## config.mk

```make
export PLATFORM = ihp-sg13g2
export DESIGN_NAME = hqm_aw_rr_dwrr_arb_pipe
export DESIGN_NICKNAME = d
export VERILOG_FILES = /design/src/rtl/hqm_aw_rr_dwrr_arb_pipe_pkg.sv /design/src/rtl/hqm_aw_rr_dwrr_arb_pipe_pick_first.sv /design/src/rtl/hqm_aw_rr_dwrr_arb_pipe.sv
export SDC_FILE = /design/constraint.sdc
export NUM_CORES = 1
export LEC_CHECK = 0
export BUFFER_PORTS_ARGS = -buffer_cell sg13g2_buf_2
export CORE_MARGIN = 35
export CORE_UTILIZATION = 40
export CTS_CLUSTER_DIAMETER = 120
export CTS_CLUSTER_SIZE = 5
export DETAILED_ROUTE_END_ITERATION = 10
export PLACE_DENSITY = 0.58
export SLEW_MARGIN = 20
export SYNTH_ARGS = -nofsm -noshare
export SYNTH_HDL_FRONTEND = slang
export SYNTH_SLANG_ARGS = --single-unit
```

## constraint.sdc

```tcl
create_clock -name clk -period 2.92 [get_ports clk]
set_clock_uncertainty 0.2 [all_clocks]
set_input_delay 0.292 -clock clk [delete_from_list [all_inputs] [get_ports clk]]
set_output_delay 0.292 -clock clk [all_outputs]
set_load 0.01 [all_outputs]
```

## src/rtl/hqm_aw_rr_dwrr_arb_pipe_pkg.sv

```systemverilog
// rtl/hqm_aw_rr_dwrr_arb_pipe_pkg.sv - shared types and helpers for the RR/DWRR arbiter pipe
package hqm_aw_rr_dwrr_arb_pipe_pkg;

  typedef enum logic {HQM_AW_ARB_STRICT = 1'b0, HQM_AW_ARB_DWRR = 1'b1} aw_arb_mode_t;

  localparam int HQM_AW_ARB_CREDIT_W = 9;

  // floor(log2(x)); 0 and 1 both map to 0
  function automatic int aw_logb2(input int x);
    int r;
    r = 0;
    for (int v = x; v > 1; v = v >> 1) r++;
    return r;
  endfunction

endpackage

```

## src/rtl/hqm_aw_rr_dwrr_arb_pipe_pick_first.sv

```systemverilog
// rtl/hqm_aw_rr_dwrr_arb_pipe_pick_first.sv - find-first-set starting after i_idx, wrapping
module hqm_aw_rr_dwrr_arb_pipe_pick_first #(
  parameter int N = 8,
  parameter int W = 3
) (
  input  logic [N-1:0] i_req,
  input  logic [W-1:0] i_idx,
  output logic         o_valid,
  output logic [W-1:0] o_sel
);

  // Walk from the farthest position back so the nearest set bit after i_idx lands last
  always_comb begin
    int pos;
    o_sel = '0;
    pos   = 0;
    for (int k = N; k >= 1; k--) begin
      pos = (int'(i_idx) + k) % N;
      if (i_req[pos[W-1:0]]) o_sel = pos[W-1:0];
    end
  end

  assign o_valid = |i_req;

endmodule

```

## src/rtl/hqm_aw_rr_dwrr_arb_pipe.sv

```systemverilog
// rtl/hqm_aw_rr_dwrr_arb_pipe.sv - two-stage RR + strict/DWRR arbiter with registered valid/ready output
// Optional starvation override enabled by defining HQM_AW_RR_DWRR_ARB_STARVE_EN.
module hqm_aw_rr_dwrr_arb_pipe
  import hqm_aw_rr_dwrr_arb_pipe_pkg::*;
#(
  parameter int NUM_REQS   = 8,
  parameter int NUM_PRI    = 8,
  parameter int NUM_REQSB2 = aw_logb2(NUM_REQS - 1) + 1,
  parameter int NUM_PRIB2  = aw_logb2(NUM_PRI - 1) + 1
) (
  input  logic                         clk,
  input  logic                         rst_n,
  input  logic                         cfg_mode,
  input  logic [NUM_PRI*8-1:0]         cfg_weight,
  input  logic [7:0]                   cfg_starve_thresh,
  input  logic [NUM_PRI*NUM_REQS-1:0]  reqs,
  output logic                         out_valid,
  input  logic                         out_ready,
  output logic [NUM_PRIB2-1:0]         winner_pri,
  output logic [NUM_REQSB2-1:0]        winner,
  output logic                         winner_boosted
);

  localparam int CW = HQM_AW_ARB_CREDIT_W;

  logic [NUM_PRI-1:0][NUM_REQSB2-1:0] r_idx;
  logic [NUM_PRI-1:0][CW-1:0]         r_cred;
  logic                               r_valid;
  logic [NUM_PRIB2-1:0]               r_pri;
  logic [NUM_REQSB2-1:0]              r_win;
  logic                               r_boost;

  logic                               w_load;
  logic [NUM_PRI-1:0]                 w_pri_any;
  logic [NUM_PRI-1:0][NUM_REQSB2-1:0] w_s1_sel;
  logic [NUM_PRI-1:0]                 w_cand;
  logic [NUM_PRI-1:0]                 w_boost;
  logic [NUM_PRI-1:0][CW-1:0]         w_reload_val;
  logic                               w_any;
  logic                               w_strict_any;
  logic [NUM_PRIB2-1:0]               w_strict_sel;
  logic                               w_cand_any;
  logic [NUM_PRIB2-1:0]               w_cand_sel;
  logic                               w_boost_any;
  logic [NUM_PRIB2-1:0]               w_boost_sel;
  logic [NUM_PRIB2-1:0]               w_sel_pri;
  logic [NUM_REQSB2-1:0]              w_win_req;
  logic [NUM_PRI-1:0]                 w_win_oh;
  logic                               w_boost_win;
  logic                               w_reload;
  logic                               w_dec;

  assign w_load = ~r_valid | out_ready;

  for (genvar p = 0; p < NUM_PRI; p++) begin : g_s1
    hqm_aw_rr_dwrr_arb_pipe_pick_first #(.N(NUM_REQS), .W(NUM_REQSB2)) u_pick (
      .i_req   (reqs[p*NUM_REQS +: NUM_REQS]),
      .i_idx   (r_idx[p]),
      .o_valid (w_pri_any[p]),
      .o_sel   (w_s1_sel[p])
    );
  end

  always_comb begin
    w_cand       = '0;
    w_reload_val = '0;
    for (int p = 0; p < NUM_PRI; p++) begin
      w_cand[p]       = w_pri_any[p] & (r_cred[p] != '0);
      w_reload_val[p] = (cfg_weight[p*8 +: 8] == 8'd0) ? CW'(1) : CW'(cfg_weight[p*8 +: 8]);
    end
  end

  // Fixed index NUM_PRI-1 turns the RR search into a lowest-numbered pick
  hqm_aw_rr_dwrr_arb_pipe_pick_first #(.N(NUM_PRI), .W(NUM_PRIB2)) u_strict (
    .i_req   (w_pri_any),
    .i_idx   (NUM_PRIB2'(NUM_PRI - 1)),
    .o_valid (w_strict_any),
    .o_sel   (w_strict_sel)
  );

  hqm_aw_rr_dwrr_arb_pipe_pick_first #(.N(NUM_PRI), .W(NUM_PRIB2)) u_cand (
    .i_req   (w_cand),
    .i_idx   (NUM_PRIB2'(NUM_PRI - 1)),
    .o_valid (w_cand_any),
    .o_sel   (w_cand_sel)
  );

  hqm_aw_rr_dwrr_arb_pipe_pick_first #(.N(NUM_PRI), .W(NUM_PRIB2)) u_boost (
    .i_req   (w_boost),
    .i_idx   (NUM_PRIB2'(NUM_PRI - 1)),
    .o_valid (w_boost_any),
    .o_sel   (w_boost_sel)
  );

  // Reloaded credits are all >= 1, so a reload cycle picks exactly like strict mode
  always_comb begin
    w_any       = w_strict_any;
    w_sel_pri   = w_strict_sel;
    w_boost_win = 1'b0;
    w_reload    = 1'b0;
    w_dec       = 1'b0;
    if (w_boost_any) begin
      w_sel_pri   = w_boost_sel;
      w_boost_win = 1'b1;
    end else if (aw_arb_mode_t'(cfg_mode) == HQM_AW_ARB_DWRR) begin
      w_dec = w_any;
      if (w_cand_any) w_sel_pri = w_cand_sel;
      else            w_reload  = w_any;
    end
  end

  assign w_win_req = w_s1_sel[w_sel_pri];
  assign w_win_oh  = w_any ? (NUM_PRI'(1) << w_sel_pri) : '0;

  always_ff @(posedge clk or negedge rst_n) begin
    if (!rst_n) begin
      r_valid <= 1'b0;
      r_pri   <= '0;
      r_win   <= '0;
      r_boost <= 1'b0;
      for (int p = 0; p < NUM_PRI; p++) r_idx[p] <= NUM_REQSB2'(NUM_REQS - 1);
    end else if (w_load) begin
      r_valid <= w_any;
      if (w_any) begin
        r_pri            <= w_sel_pri;
        r_win            <= w_win_req;
        r_boost          <= w_boost_win;
        r_idx[w_sel_pri] <= w_win_req;
      end
    end
  end

  always_ff @(posedge clk or negedge rst_n) begin
    if (!rst_n) begin
      r_cred <= '0;
    end else if (w_load) begin
      for (int p = 0; p < NUM_PRI; p++) begin
        if (w_reload)
          r_cred[p] <= (w_dec && w_win_oh[p]) ? w_reload_val[p] - CW'(1) : w_reload_val[p];
        else if (w_dec && w_win_oh[p])
          r_cred[p] <= r_cred[p] - CW'(1);
      end
    end
  end

`ifdef HQM_AW_RR_DWRR_ARB_STARVE_EN
  logic [NUM_PRI-1:0][7:0] r_age;

  always_comb begin
    w_boost = '0;
    for (int p = 0; p < NUM_PRI; p++)
      w_boost[p] = w_pri_any[p] && (cfg_starve_thresh != 8'd0) && (r_age[p] >= cfg_starve_thresh);
  end

  always_ff @(posedge clk or negedge rst_n) begin
    if (!rst_n) begin
      r_age <= '0;
    end else if (w_load) begin
      for (int p = 0; p < NUM_PRI; p++) begin
        if (w_pri_any[p] && !w_win_oh[p])
          r_age[p] <= (r_age[p] == 8'hff) ? r_age[p] : r_age[p] + 8'd1;
        else
          r_age[p] <= 8'd0;
      end
    end
  end
`else
  logic w_unused_thresh;
  assign w_boost         = '0;
  assign w_unused_thresh = ^cfg_starve_thresh;
`endif

  assign out_valid      = r_valid;
  assign winner_pri     = r_pri;
  assign winner         = r_win;
  assign winner_boosted = r_boost;

endmodule
```

## ihp-sg13g2_excerpts/config.mk

```make
# From ihp-sg13g2/config.mk (excerpt)
# A value set with ?= is a default, which the design's own settings replace.
export DONT_USE_CELLS += \
sg13g2_lgcp_1 \
sg13g2_sighold \
sg13g2_slgcp_1 \
sg13g2_dfrbp_2
export IO_PLACER_V ?= Metal2
export IO_PLACER_H ?= Metal3
export CORE_MARGIN ?= 17.5
export PLACE_DENSITY ?= 0.65
export MIN_ROUTING_LAYER    ?= Metal2
export MAX_ROUTING_LAYER    ?= Metal5
```

## ihp-sg13g2_excerpts/tech.lef

```lef
# From ihp-sg13g2/lef/sg13g2_tech.lef (excerpt)
LAYER Metal2
  TYPE ROUTING ;
  DIRECTION VERTICAL ;
  PITCH 0.48 ;
  WIDTH 0.20 ;
END Metal2
LAYER Metal3
  TYPE ROUTING ;
  DIRECTION HORIZONTAL ;
  PITCH 0.42 ;
  WIDTH 0.20 ;
END Metal3
LAYER Metal4
  TYPE ROUTING ;
  DIRECTION VERTICAL ;
  PITCH 0.48 ;
  WIDTH 0.20 ;
END Metal4
LAYER Metal5
  TYPE ROUTING ;
  DIRECTION HORIZONTAL ;
  PITCH 0.42 ;
  WIDTH 0.20 ;
END Metal5
# From ihp-sg13g2/lef/sg13g2_stdcell.lef (excerpt)
SITE CoreSite
  CLASS CORE ;
  SIZE 0.48 BY 3.78 ;
END CoreSite
```

## ihp-sg13g2_excerpts/setRC.tcl

```tcl
# From ihp-sg13g2/setRC.tcl (excerpt)
# kohm/um and pF/um, for estimates until the routed wires are extracted.
set_layer_rc -layer Metal2 -resistance 2.53519E-03 -capacitance 1.69121E-04
set_layer_rc -layer Metal3 -resistance 1.54329E-03 -capacitance 1.82832E-04
set_layer_rc -layer Metal4 -resistance 6.31424E-04 -capacitance 1.66454E-04
set_layer_rc -layer Metal5 -resistance 6.84051E-04 -capacitance 8.57431E-05
set_wire_rc -signal -resistance 2.07259E-03 -capacitance 1.73072E-04
set_wire_rc -clock -resistance 2.48603E-03 -capacitance 1.44812E-04
```

## ihp-sg13g2_excerpts/cells.lib

```liberty
/* Excerpt of the cell library that the flow read, with its values unchanged. Cells: for some kinds
   of gate, the type with the most total area after synthesis (run 1). It also covers part of the
   worst setup path after layout (run 1). Delay tables are given for some arcs of that path. The
   other tables are samples, cut to their first index points. Everything else is left out. */
/* ihp-sg13g2/lib/sg13g2_stdcell_typ_1p20V_25C.lib */
library (sg13g2_stdcell_typ_1p20V_25C) {
  delay_model : table_lookup;
  capacitive_load_unit (1,pf);
  leakage_power_unit : "1pW";
  time_unit : "1ns";
  voltage_unit : "1V";
  input_threshold_pct_fall : 50;
  input_threshold_pct_rise : 50;
  nom_temperature : 25;
  nom_voltage : 1.2;
  output_threshold_pct_fall : 50;
  output_threshold_pct_rise : 50;
  slew_lower_threshold_pct_fall : 20;
  slew_lower_threshold_pct_rise : 20;
  slew_upper_threshold_pct_fall : 80;
  slew_upper_threshold_pct_rise : 80;
  operating_conditions (sg13g2_stdcell_typ_1p20V_25C) {
    process : 1;
    temperature : 25;
    voltage : 1.2;
  }
  lu_table_template (TIMING_DELAY_7x7ds1) {
    variable_1 : input_net_transition;
    variable_2 : total_output_net_capacitance;
  }
  power_lut_template (passive_POWER_7x1ds1) {
    variable_1 : input_transition_time;
  }
  cell (sg13g2_buf_1) {
    area : 7.2576;
    cell_leakage_power : 110.317;
    pin (X) {
      direction : "output";
      function : "A";
    }
    pin (A) {
      direction : "input";
      capacitance : 0.00226339;
    }
  }
  cell (sg13g2_dfrbpq_1) {
    area : 48.9888;
    cell_leakage_power : 510.516;
    pin (Q) {
      direction : "output";
      function : "IQ";
      timing () {
        related_pin : "CLK";
        timing_sense : non_unate;
        timing_type : rising_edge;
        cell_fall (TIMING_DELAY_7x7ds1) {
          index_1 ("0.0186, 0.0966, 0.174, 0.3294, 0.6408, 1.263, 2.5074");
          index_2 ("0.001, 0.0234, 0.039, 0.0648, 0.108, 0.18, 0.3");
          values ( \
            "0.154285, 0.209118, 0.243731, 0.300859, 0.396453, 0.555453, 0.820278", \
            "0.191894, 0.246853, 0.281603, 0.338701, 0.434144, 0.593605, 0.857955", \
            "0.217177, 0.272107, 0.306819, 0.363899, 0.459339, 0.618299, 0.883161", \
            "0.253708, 0.308658, 0.343414, 0.400468, 0.495945, 0.654813, 0.919667", \
            "0.304544, 0.359502, 0.394272, 0.451322, 0.546755, 0.705678, 0.97054", \
            "0.373717, 0.428682, 0.463415, 0.520528, 0.615938, 0.774976, 1.03977", \
            "0.460282, 0.51517, 0.549932, 0.607023, 0.702482, 0.861511, 1.12629" \
          );
        }
      }
    }
    pin (CLK) {
      direction : "input";
      capacitance : 0.00276968;
      internal_power () {
        rise_power (passive_POWER_7x1ds1) {
          index_1 ("0.0186, 0.0966");
          values ( \
            "0.0110468, 0.0106605" \
          );
        }
      }
    }
    pin (D) {
      direction : "input";
      capacitance : 0.00141962;
    }
    pin (RESET_B) {
      direction : "input";
      capacitance : 0.00508666;
    }
    ff (IQ,IQN) {
      clear : "RESET_B'";
      clocked_on : "CLK";
      next_state : "D";
    }
  }
  cell (sg13g2_mux2_1) {
    area : 18.144;
    cell_leakage_power : 246.339;
    pin (X) {
      direction : "output";
      function : "(!S*A0)+(S*A1)";
    }
    pin (A0) {
      direction : "input";
      capacitance : 0.00278055;
    }
    pin (A1) {
      direction : "input";
      capacitance : 0.00288461;
    }
    pin (S) {
      direction : "input";
      capacitance : 0.00505031;
    }
  }
  cell (sg13g2_nand4_1) {
    area : 10.8864;
    pin (Y) {
      direction : "output";
      function : "!(A*B*C*D)";
      timing () {
        related_pin : "D";
        timing_sense : negative_unate;
        timing_type : combinational;
        cell_fall (TIMING_DELAY_7x7ds1) {
          index_1 ("0.0186, 0.0966, 0.174, 0.3294, 0.6408, 1.263, 2.5074");
          index_2 ("0.001, 0.0234, 0.039, 0.0648, 0.108, 0.18, 0.3");
          values ( \
            "0.0829563, 0.26089, 0.383439, 0.585524, 0.924268, 1.4886, 2.429", \
            "0.108794, 0.289985, 0.412895, 0.615797, 0.954387, 1.51909, 2.45905", \
            "0.1265, 0.313436, 0.436884, 0.639755, 0.978807, 1.54337, 2.48389", \
            "0.15249, 0.354015, 0.480567, 0.684932, 1.02435, 1.58912, 2.53059", \
            "0.187634, 0.422377, 0.557601, 0.77073, 1.11463, 1.68012, 2.62139", \
            "0.228723, 0.531543, 0.685669, 0.918641, 1.28188, 1.86062, 2.80524", \
            "0.284925, 0.693449, 0.885356, 1.15815, 1.56272, 2.18255, 3.1595" \
          );
        }
      }
    }
    pin (A) {
      direction : "input";
      capacitance : 0.00287103;
    }
    pin (B) {
      direction : "input";
      capacitance : 0.00301034;
    }
    pin (C) {
      direction : "input";
      capacitance : 0.00302907;
    }
    pin (D) {
      direction : "input";
      capacitance : 0.00299934;
    }
  }
  cell (sg13g2_nor2_1) {
    area : 7.2576;
    cell_leakage_power : 82.9235;
    pin (Y) {
      direction : "output";
      function : "!(A+B)";
    }
    pin (A) {
      direction : "input";
      capacitance : 0.00304068;
    }
    pin (B) {
      direction : "input";
      capacitance : 0.00291906;
    }
  }
  cell (sg13g2_o21ai_1) {
    area : 9.072;
    cell_leakage_power : 126.64;
    pin (Y) {
      direction : "output";
      function : "!((A1+A2)*B1)";
    }
    pin (A1) {
      direction : "input";
      capacitance : 0.00337155;
    }
    pin (A2) {
      direction : "input";
      capacitance : 0.0033406;
    }
    pin (B1) {
      direction : "input";
      capacitance : 0.00320963;
    }
  }
}
```

# Use of the excerpt's cells after synthesis (run 1)
[synth_cell_usage]
columns = ["cell", "count", "total_area_um2"]
rows = [
  ["dfrbpq_1", 103, 5045.8],
  ["mux2_1", 158, 2866.8],
  ["o21ai_1", 228, 2068.4],
  ["buf_1", 223, 1618.4],
  ["nor2_1", 205, 1487.8],
  ["nand4_1", 46, 500.8],
  ["other types (31)", 1277, 14522.0],
  ["all cells", 2240, 28110.0],
]

# Cell delays on the worst setup path of the routed design (run 1)
# Extracted parasitics: loads include the wires, and delays are computed at the effective capacitance, not at the whole load.
[layout_path_start]
path_type = "register to register"
launch_clk_at_ns = 0.3012
[layout_path_arcs]
columns = ["cell", "pins", "edges", "wire_delay_in_ns", "in_slew_ns", "load_pF", "arc_delay_ns", "t_out_ns"]
rows = [
  ["dfrbpq_1", "CLK -> Q", "rise -> fall", 0.0000, 0.0296, 0.0239, 0.2152, 0.5164],
  ["nor4_2", "A -> Y", "fall -> rise", 0.0004, 0.0791, 0.0152, 0.2164, 0.7331],
  ["nand3_1", "B -> Y", "rise -> fall", 0.0001, 0.1832, 0.0276, 0.2830, 1.0163],
  ["a22oi_1", "B1 -> Y", "fall -> rise", 0.0011, 0.2508, 0.0094, 0.1855, 1.2029],
  ["nand4_1", "D -> Y", "rise -> fall", 0.0001, 0.1463, 0.0099, 0.1937, 1.3967],
  ["buf_1", "A -> X", "fall -> fall", 0.0001, 0.1517, 0.0114, 0.1265, 1.5233],
  ["a21o_1", "A2 -> X", "fall -> fall", 0.0001, 0.0471, 0.0226, 0.1740, 1.6974],
  ["a21oi_1", "A1 -> Y", "fall -> rise", 0.0003, 0.0854, 0.0195, 0.1824, 1.8801],
  ["buf_2", "A -> X", "rise -> rise", 0.0005, 0.1865, 0.0376, 0.1782, 2.0589],
  ["nand4_1", "C -> Y", "rise -> fall", 0.0007, 0.0885, 0.0132, 0.2013, 2.2609],
  ["o21ai_1", "A2 -> Y", "fall -> rise", 0.0001, 0.1783, 0.0054, 0.1445, 2.4055],
  ["a21oi_1", "A2 -> Y", "rise -> fall", 0.0000, 0.1096, 0.0037, 0.0885, 2.4940],
  ["or3_1", "A -> X", "fall -> fall", 0.0000, 0.0683, 0.0031, 0.1573, 2.6513],
]
[layout_capture]
t_arrival_ns = 2.6514
t_required_ns = 2.9050
path_slack_ns = 0.2536

==> qor.txt, run 1 <==
run status: finished, violations left
failing checks: fanout limit
synthesized area per cell: 12.6 µm²
via density per instance: 6.92
number of antenna violations at the first check in global routing: 0
number of gates resized after cts: 0
CP Capture Type: register
Worst slew margin: 83.1%
cell type with the largest total area after synthesis: sg13g2_dfrbpq_1
Seq pwr share: 35.8%
beginning of the worst register-to-register path: r_cred[0]
setup repair after global routing missed its margin: false
Remaining DRCs: 0
routed vias: 16811
Synth-to-Final Area Change: 7.54%
fraction of power consumed by the clock network: 21.5%
final hold slack: 28.0 ps
insertion delay to the later sink of the worst-skew pair: 310 ps
DRT iter0 DRCs: 1102
Lkg Pwr: 2560 nW
post-synth net total: 2380
worst path required time: 2900 ps
portion of the clock cycle consumed by the worst path in the final layout: 91.3%
overall global routing resource usage: 7.94%
wire length reported by the detailed router: 71.3 mm
level count of the clock H-tree: 4
fillcell total: 4394
count of input and output buffers: 138
ports placed on the boundary: 148
worst endpoint data arrival time: 2650 ps
critical setup path kind: reg -> reg
root cell of the clock tree: sg13g2_buf_8
total half-perimeter wirelength after legalization and detailed placement: 58.7 mm
top library cells by usage in the layout, fill and taps aside: 289 x sg13g2_buf_1, 228 x sg13g2_o21ai_1, 205 x sg13g2_nor2_1
clock buffer depth: 2
largest net degree at the start of global routing: 17
cell count after synthesis: 2240
Post-Route Utilization: 43.7%
Total Die Area: 112000 µm²
Horiz. Die Dim: 335 µm
GRT overflow: 0
leading cell types by total area after synthesis: sg13g2_dfrbpq_1 18%, sg13g2_mux2_1 10%, sg13g2_mux4_1 8.3%
total power per unit cell area: 198 nW/µm²
clock buffer count from CTS: 17
Sinks on Clock Net: 103
total setup violations reported at the end of the flow: 0
f_max: 0.375 GHz
maximum VDD drop: 8.64 mV
per-cell routed wire length: 29.4 µm
min Tclk post-route: 2670 ps
layout cell share with drive strength beyond 1: 9.47%
clock tree from TritonCTS: done
global-route wire length before repair: 109 mm
post-synthesis sequential area ratio: 18.0%
post-route setup slack: 254 ps
Initial Utilization: 40.7%
synth warn: 1
flip-flop and latch count after synthesis: 103
number of optimization iterations in the first detailed-route pass: 4
net count reported at finish: 2563
Setup Total Neg Slack: 0 ps
number of global-route vias before repair: 16214
net switching power figure: 1.95 mW
number of diodes: 0
area share of the largest cell type after synthesis: 18.0%
worst min-delay path startpoint: cfg_weight[10]
fraction of power consumed by combinational cells: 42.8%
startpoint type of the worst setup path: register
minimum setup slack after placement: 24.8 ps
number of routed nets with antenna violations: 0
number of distinct library cells after synthesis: 37
largest fanout on the critical path: 8
max-cap viol count: 0
Worst Max-Slew Pin Slew: 423 ps
Worst setup startpoint: r_cred[0]
number of well taps: 0
# rows: 69
internal power of the cells: 4.03 mW
Final Slew Violations: 0
Layout Cell Area excl Fill: 30200 µm²
path category of the worst min-delay check: in -> reg
final count of hold timing violations: 0
Die Y: 335 µm
core box area: 69100 µm²
max-fanout violation count: 1
Switching Fraction: 32.6%
last weighted congestion value of the routability-driven placer: 0.520
Worst-path clk slew: 30 ps
Placement Cell Area: 29300 µm²
most common library cell in the layout ignoring fill and taps: sg13g2_buf_1
cell area after synthesis: 28100 µm²
-- synthesized netlist by cell type --
cell type	count
sg13g2_nand4_1	46
sg13g2_dfrbpq_1	103
sg13g2_nor2_2	2
sg13g2_nor4_2	7
sg13g2_o21ai_1	228
sg13g2_nand3b_1	23
sg13g2_nand2b_1	56
sg13g2_a21oi_2	4
sg13g2_a22oi_1	60
sg13g2_nor4_1	49
sg13g2_buf_2	62
sg13g2_buf_8	6
sg13g2_tielo	1
sg13g2_buf_4	30
sg13g2_xnor2_1	29
sg13g2_or4_1	15
sg13g2_buf_16	2
sg13g2_a21oi_1	156
sg13g2_inv_1	90
sg13g2_or2_1	28
sg13g2_a21o_1	42
sg13g2_nand2_1	145
sg13g2_mux4_1	61
sg13g2_mux2_1	158
sg13g2_nor3_2	6
sg13g2_nor2_1	205
sg13g2_and4_1	6
sg13g2_and3_1	15
sg13g2_or3_1	22
sg13g2_buf_1	223
sg13g2_nor3_1	85
sg13g2_nor2b_1	51
sg13g2_nand2_2	2
sg13g2_a221oi_1	63
sg13g2_and2_1	70
sg13g2_nand3_1	72
sg13g2_xor2_1	17
-- per-layer routing --
layer   vias to the layer above  wire length [µm]  part of all wire, %  global-route usage (%)
Metal1                     8447                 -                    -                       -
Metal2                     7854             37800                   53                    20.1
Metal3                      508             30600                   43                    12.2
Metal4                        2              2870                  4.0                   0.254
Metal5                        -                 1               0.0014                       0
-- sequential cells by signal, indices dropped and copies added (netlist names) --
signal,cells
out_valid,1
r_cred,72
r_idx,24
winner,3
winner_pri,3
-- timing repair --
| action | in CTS | in global routing |
|---|---|---|
| hold buffers | 6 | 0 |
| setup buffers | 0 | 0 |
| hold endpoints to repair | 6 | 0 |
-- final timing paths --
check	endpoint	slack, ps	cells after the start
worst max-delay path	r_cred[70]	250	12
worst min-delay path	r_cred[11]	30	3
worst max register to register	r_cred[70]	250	12
worst min register to register	r_cred[53]	70	2
max in group asynchronous	r_idx[10]	1780	4
min in group asynchronous	r_cred[7]	230	2
-- worst max-delay path, cell delays in order (launching register included) --
cell             delay, ps
sg13g2_dfrbpq_1        220
sg13g2_nor4_2          220
sg13g2_nand3_1         280
sg13g2_a22oi_1         190
sg13g2_nand4_1         190
sg13g2_buf_1           130
sg13g2_a21o_1          170
sg13g2_a21oi_1         180
sg13g2_buf_2           180
sg13g2_nand4_1         200
sg13g2_o21ai_1         140
sg13g2_a21oi_1          90
sg13g2_or3_1           160
-- power groups by stage --
| stage | registers (mW) | clock network [mW] | logic, mW |
|---|---|---|---|
| floorplan | 2.08 | 0 | 1.94 |
| global placement | 2.16 | 0 | 2.50 |
| detailed placement | 2.16 | 0 | 2.53 |
| CTS | 2.14 | 1.30 | 2.54 |
| global route | 2.16 | 1.35 | 2.80 |
| finish | 2.14 | 1.28 | 2.56 |
-- logic make-up (layout without fill, tap and decap cells) --
| family | count (synthesis) | after routing | synth area share [%] |
|---|---|---|---|
| mux | 219 | 219 | 18.5 |
| compound gates | 553 | 553 | 20.1 |
| xor+xnor | 46 | 46 | 2.38 |
| simple gates | 905 | 905 | 29.2 |
| other cells | 1 | 1 | 0.0258 |
| flops | 103 | 103 | 18.0 |
| buf+inv | 413 | 603 | 11.9 |
-- through the flow --
step | power (mW) | std cells
6_report | 5.98 | 2430
5_1_grt | 6.31 | 2430
4_1_cts | 5.98 | 2430
3_5_place_dp | 4.69 | 2398
3_3_place_gp | 4.65 | 2398
2_1_floorplan | 4.02 | 2240
-- layout make-up --
cell class	instances	area (µm²)	share of cell area (%)
multi-input combinational	1723	19700	65.2
sequential	103	5050	16.7
inverter	90	490	1.62
timing repair buffer	487	4170	13.8
tie	1	7.26	0.0240
clock inverter	9	49.0	0.162
clock buffer	17	749	2.48
No activity file was read; power rests on OpenSTA's default activity.
==> run 2, diff against run 1 <==
- CTS_BUF_LIST: unset -> sg13g2_buf_2
==> qor.txt, run 2 (same netlist as run 1, synthesis figures left out) <==
total power per unit cell area: 169 nW/µm²
insertion delay to the later sink of the worst-skew pair: 370 ps
routed vias: 17046
fraction of power consumed by combinational cells: 50.2%
Remaining DRCs: 0
startpoint type of the worst setup path: register
Switching Fraction: 35.5%
CP Capture Type: register
worst endpoint data arrival time: 2800 ps
final count of hold timing violations: 0
overall global routing resource usage: 7.99%
via density per instance: 6.85
wire length reported by the detailed router: 72.1 mm
clock buffer depth: 2
clock buffer count from CTS: 17
largest net degree at the start of global routing: 17
ports placed on the boundary: 148
layout cell share with drive strength beyond 1: 9.72%
worst path required time: 2960 ps
max FFs per register: 72
run status: finished, violations left
Top reg by flops: r_cred
total setup violations reported at the end of the flow: 0
Placement Cell Area: 29300 µm²
core box area: 69100 µm²
number of diodes: 0
last weighted congestion value of the routability-driven placer: 0.520
per-cell routed wire length: 29.0 µm
GRT overflow: 0
Worst-path clk slew: 90 ps
max-fanout violation count: 1
number of global-route vias before repair: 16349
Worst slew margin: 83.1%
number of antenna violations at the first check in global routing: 1
Horiz. Die Dim: 335 µm
failing checks: fanout limit
clock tree from TritonCTS: done
Crit-path slowest cell: sg13g2_dlygate4sd3_1
registers with the most flip-flops: r_cred (72), r_idx (24)
total half-perimeter wirelength after legalization and detailed placement: 58.7 mm
DRT iter0 DRCs: 1159
net switching power figure: 1.84 mW
Synth-to-Final Area Change: 8.60%
Finished Layout Cells: 2489
Lkg Pwr: 2540 nW
number of well taps: 0
cell-by-cell listing of the critical path: nor3_2 -> nand4_1 -> buf_2 -> a22oi_1 -> nand4_1 -> buf_1 -> a21o_1 -> a21oi_2 -> buf_4 -> nand4_1 -> buf_1 -> nor2_1 -> xnor2_1 -> dlygate4sd3_1 -> a22oi_1
maximum VDD drop: 3.61 mV
cell mode on critical path: sg13g2_nand4_1
largest fanout on the critical path: 6
Initial Utilization: 40.7%
top library cells by usage in the layout, fill and taps aside: 296 x sg13g2_buf_1, 228 x sg13g2_o21ai_1, 204 x sg13g2_nor2_1
longest individual stage delay on the worst path: 380 ps
fraction of power consumed by the clock network: 8.9%
number of routed nets with antenna violations: 0
f_max: 0.363 GHz
max-cap viol count: 0
min Tclk post-route: 2760 ps
Die Y: 335 µm
path category of the worst min-delay check: in -> reg
Worst Max-Slew Pin Slew: 423 ps
root cell of the clock tree: sg13g2_buf_2
Total Die Area: 112000 µm²
number of optimization iterations in the first detailed-route pass: 5
Final Slew Violations: 0
portion of the clock cycle consumed by the worst path in the final layout: 94.4%
cell total after placement: 2398
Seq pwr share: 40.9%
# rows: 69
global-route wire length before repair: 109 mm
most common library cell in the layout ignoring fill and taps: sg13g2_buf_1
dominant delay contributor by cell family on the critical path: buffers and inverters
Crit path buffers/inverters: 5
internal power of the cells: 3.33 mW
level count of the clock H-tree: 4
Pwr Total: 5.17 mW
net count reported at finish: 2622
count of input and output buffers: 138
critical setup path kind: reg -> reg
Layout Cell Area excl Fill: 30500 µm²
Sinks on Clock Net: 103
[run 2: changes by cell type in the layout (fill, tap and decap cells not counted), sizes merged]
cell / change
dlygate4sd3: +45
buf: +14
[run 2: per-stage QoR]
stage / setup TNS, ps / utilization (%) / hold WS, ps / setup slack [ps]
global placement: 0 / 42.5 / 61.7 / 46.7
finish: 0 / 44.2 / 49.0 / 163
floorplan: 0 / - / 45.6 / 465
CTS: 0 / 43.9 / 2.54 / 33.9
detailed placement: 0 / 42.5 / 63.3 / 24.8
global route: -17.6 / 44.2 / 3.80 / -14.2
[run 2: metal layers]
layer / up-vias / track usage, % / routed length [µm] / part of all wire, %
Metal4: 15 / 0.131 / 3390 / 4.7
Metal5: - / 0 / 104 / 0.14
Metal2: 7926 / 20.5 / 38100 / 53
Metal1: 8559 / - / - / -
Metal3: 546 / 12.2 / 30500 / 42
[run 2: power by group through the flow]
stage / Combinational, mW / Sequential [mW] / Clock [mW]
floorplan: 1.94 / 2.08 / 0
global placement: 2.50 / 2.16 / 0
detailed placement: 2.53 / 2.16 / 0
CTS: 2.57 / 2.11 / 0.472
global route: 2.84 / 2.13 / 0.520
finish: 2.60 / 2.11 / 0.460
[run 2: final timing paths]
kind                                     start         end  slack, ps  cells past startpoint
min in group asynchronous                rst_n   r_cred[7]        160                      2
worst min register to register      r_cred[53]  r_cred[53]         80                      2
worst max register to register      r_cred[63]  r_cred[31]        160                     15
worst min-delay path            cfg_weight[15]  r_cred[16]         50                      5
max in group asynchronous                rst_n   r_idx[10]       1850                      4
worst max-delay path                r_cred[63]  r_cred[31]        160                     15
[run 2: final cells by class]
type                            count  area, µm²
Fill cell                        4375      38600
Multi-Input combinational cell   1723      19700
Sequential cell                   103       5050
Timing Repair Buffer              546       5040
Inverter                           90        490
Clock buffer                       17        154
Clock inverter                      9       49.0
Tie cell                            1       7.26
[run 2: timing repair]
item,in CTS,in global routing
hold buffers,47,4
setup buffers,0,14
setup endpoints to repair,0,8
hold endpoints to repair,38,5
gates resized for setup,0,8
[run 2: worst reg2reg max path: stages (launching register included)]
cell and delay, ps:
sg13g2_dfrbpq_1 260, sg13g2_nor3_2 180, sg13g2_nand4_1 150, sg13g2_buf_2 120
sg13g2_a22oi_1 130, sg13g2_nand4_1 180, sg13g2_buf_1 120, sg13g2_a21o_1 180
sg13g2_a21oi_2 120, sg13g2_buf_4 140, sg13g2_nand4_1 90, sg13g2_buf_1 130
sg13g2_nor2_1 80, sg13g2_xnor2_1 70, sg13g2_dlygate4sd3_1 380, sg13g2_a22oi_1 90
==> run 3, diff against run 2 <==
- CORE_UTILIZATION: 40 -> 50
- PLACE_DENSITY: 0.58 -> 0.75
==> qor.txt, run 3 (same netlist as run 1, synthesis figures left out) <==
internal reg-to-reg setup slack: 170 ps
Sequential Area: 5050 µm²
registers with the most flip-flops: r_cred (72), r_idx (24)
routed vias: 17378
clock buffer depth: 2
Hold EP: r_cred[16]
Top reg by flops: r_cred
Pwr Total: 5.07 mW
GRT overflow: 0
most common library cell in the layout ignoring fill and taps: sg13g2_buf_1
Worst slew margin: 81.0%
global-route wire length before repair: 107 mm
Lkg Pwr: 1690 nW
net count reported at finish: 2565
fraction of power consumed by the clock network: 8.8%
count of input and output buffers: 138
Switching Fraction: 35.4%
total power per unit cell area: 170 nW/µm²
Final Slew Violations: 0
level count of the clock H-tree: 4
number of global-route vias before repair: 16329
number of routed nets with antenna violations: 0
Worst-path clk slew: 90 ps
fillcell total: 3103
Metal4 Usage GRT: 0.681%
DRT iter0 DRCs: 1402
maximum VDD drop: 5.44 mV
multi-input combinational cell area: 19700 µm²
CP Capture Type: register
max-fanout violation count: 1
cell total after placement: 2349
run status: finished, violations left
f_max: 0.364 GHz
overall global routing resource usage: 9.25%
ports placed on the boundary: 148
worst path required time: 2980 ps
total half-perimeter wirelength after legalization and detailed placement: 56.3 mm
net switching power figure: 1.79 mW
via density per instance: 7.15
core box area: 54600 µm²
Total Die Area: 94300 µm²
Sinks on Clock Net: 103
failing checks: fanout limit
# rows: 61
Initial Utilization: 51.5%
routing usage on Metal2: 23.4%
max FFs per register: 72
Metal3 usage in global routing: 13.9%
beginning of the worst register-to-register path: r_cred[27]
max-cap viol count: 0
worst endpoint data arrival time: 2800 ps
number of diodes: 0
post-route setup slack: 175 ps
last weighted congestion value of the routability-driven placer: 0.545
Seq pwr share: 41.9%
startpoint type of the worst setup path: register
total setup violations reported at the end of the flow: 0
largest fanout on the critical path: 7
busiest layer in global routing: Metal2
portion of the clock cycle consumed by the worst path in the final layout: 94.0%
root cell of the clock tree: sg13g2_buf_2
Finished Layout Cells: 2432
largest net degree at the start of global routing: 17
clock tree from TritonCTS: done
final count of hold timing violations: 0
internal power of the cells: 3.27 mW
number of optimization iterations in the first detailed-route pass: 5
number of antenna violations at the first check in global routing: 0
minimum setup slack after placement: -50.3 ps
Reg2Reg Capture Point: r_cred[49]
critical setup path kind: reg -> reg
path category of the worst min-delay check: in -> reg
Post-Route Utilization: 54.7%
Die Y: 307 µm
insertion delay to the later sink of the worst-skew pair: 380 ps
fraction of power consumed by combinational cells: 49.3%
layout cell share with drive strength beyond 1: 8.39%
cell depth of the worst hold path: 5
wire length reported by the detailed router: 70.2 mm
setup repair after global routing missed its margin: false
min Tclk post-route: 2750 ps
Horiz. Die Dim: 307 µm
number of well taps: 0
clock buffer count from CTS: 17
top library cells by usage in the layout, fill and taps aside: 272 x sg13g2_buf_1, 228 x sg13g2_o21ai_1, 205 x sg13g2_nor2_1
worst min-delay path startpoint: cfg_weight[15]
Synth-to-Final Area Change: 6.23%
Worst Max-Slew Pin Slew: 477 ps
per-cell routed wire length: 28.9 µm
Worst R2R Path Depth: 13
Remaining DRCs: 0
## run 3: metrics by stage
step	instance area (µm²)	hold slack, ps	TNS, ps
floorplan	28100	45.6	0
global placement	28800	57.0	0
detailed placement	28800	63.4	-117
global route	29900	5.78	0
CTS	29600	0.237	0
finish	29900	59.6	0
## run 3: worst max-delay path, cell delays in order, from the launching register on
cell and delay, ps:
sg13g2_dfrbpq_1 250, sg13g2_nor4_2 240, sg13g2_nand3_1 130, sg13g2_buf_4 110, sg13g2_a22oi_1 160, sg13g2_nand4_1 160, sg13g2_a221oi_1 230, sg13g2_a21o_1 150
sg13g2_buf_1 150, sg13g2_nand3_1 120, sg13g2_nor3_1 170, sg13g2_dlygate4sd3_1 430, sg13g2_nor2b_1 40, sg13g2_o21ai_1 80
## run 3: power by group through the flow
stage | Combinational, mW | Clock (mW) | Sequential [mW]
after global placement | 2.33 | 0 | 2.16
after floorplan | 1.94 | 0 | 2.08
final | 2.50 | 0.447 | 2.12
after CTS | 2.44 | 0.452 | 2.12
after detailed placement | 2.40 | 0 | 2.16
after global routing | 2.72 | 0.499 | 2.13
## run 3: area by class of cell
class,instances,share of cell area (%)
inverters,90,1.64
clock buffers,17,0.516
flip-flops and latches,103,16.9
tie cells,1,0.0243
clock inverters,9,0.164
multi-input cells,1723,66.0
repair buffers,489,14.7
## run 3: routing by layer
| metal | vias to the layer above | routed length (µm) |
|---|---|---|
| Metal1 | 8444 | - |
| Metal4 | 8 | 5340 |
| Metal3 | 816 | 29600 |
| Metal2 | 8110 | 35100 |
| Metal5 | - | 73 |
## run 3: worst max-delay path by stage
stage | slack (ps) | endpoint | start
finish | 170 | r_cred[49] | r_cred[27]
global route | 30 | r_cred[49] | r_cred[36]
CTS | 50 | r_cred[49] | r_cred[27]
detailed placement | -50 | r_cred[67] | reqs[30]
global placement | 30 | r_cred[69] | reqs[30]
floorplan | 460 | r_cred[33] | reqs[19]
## run 3: repair_timing
action	in CTS	in global routing
hold buffers	38	13
setup endpoints to repair	0	30
setup buffers	0	6
resized for setup	0	0
endpoints found under the hold margin	34	13
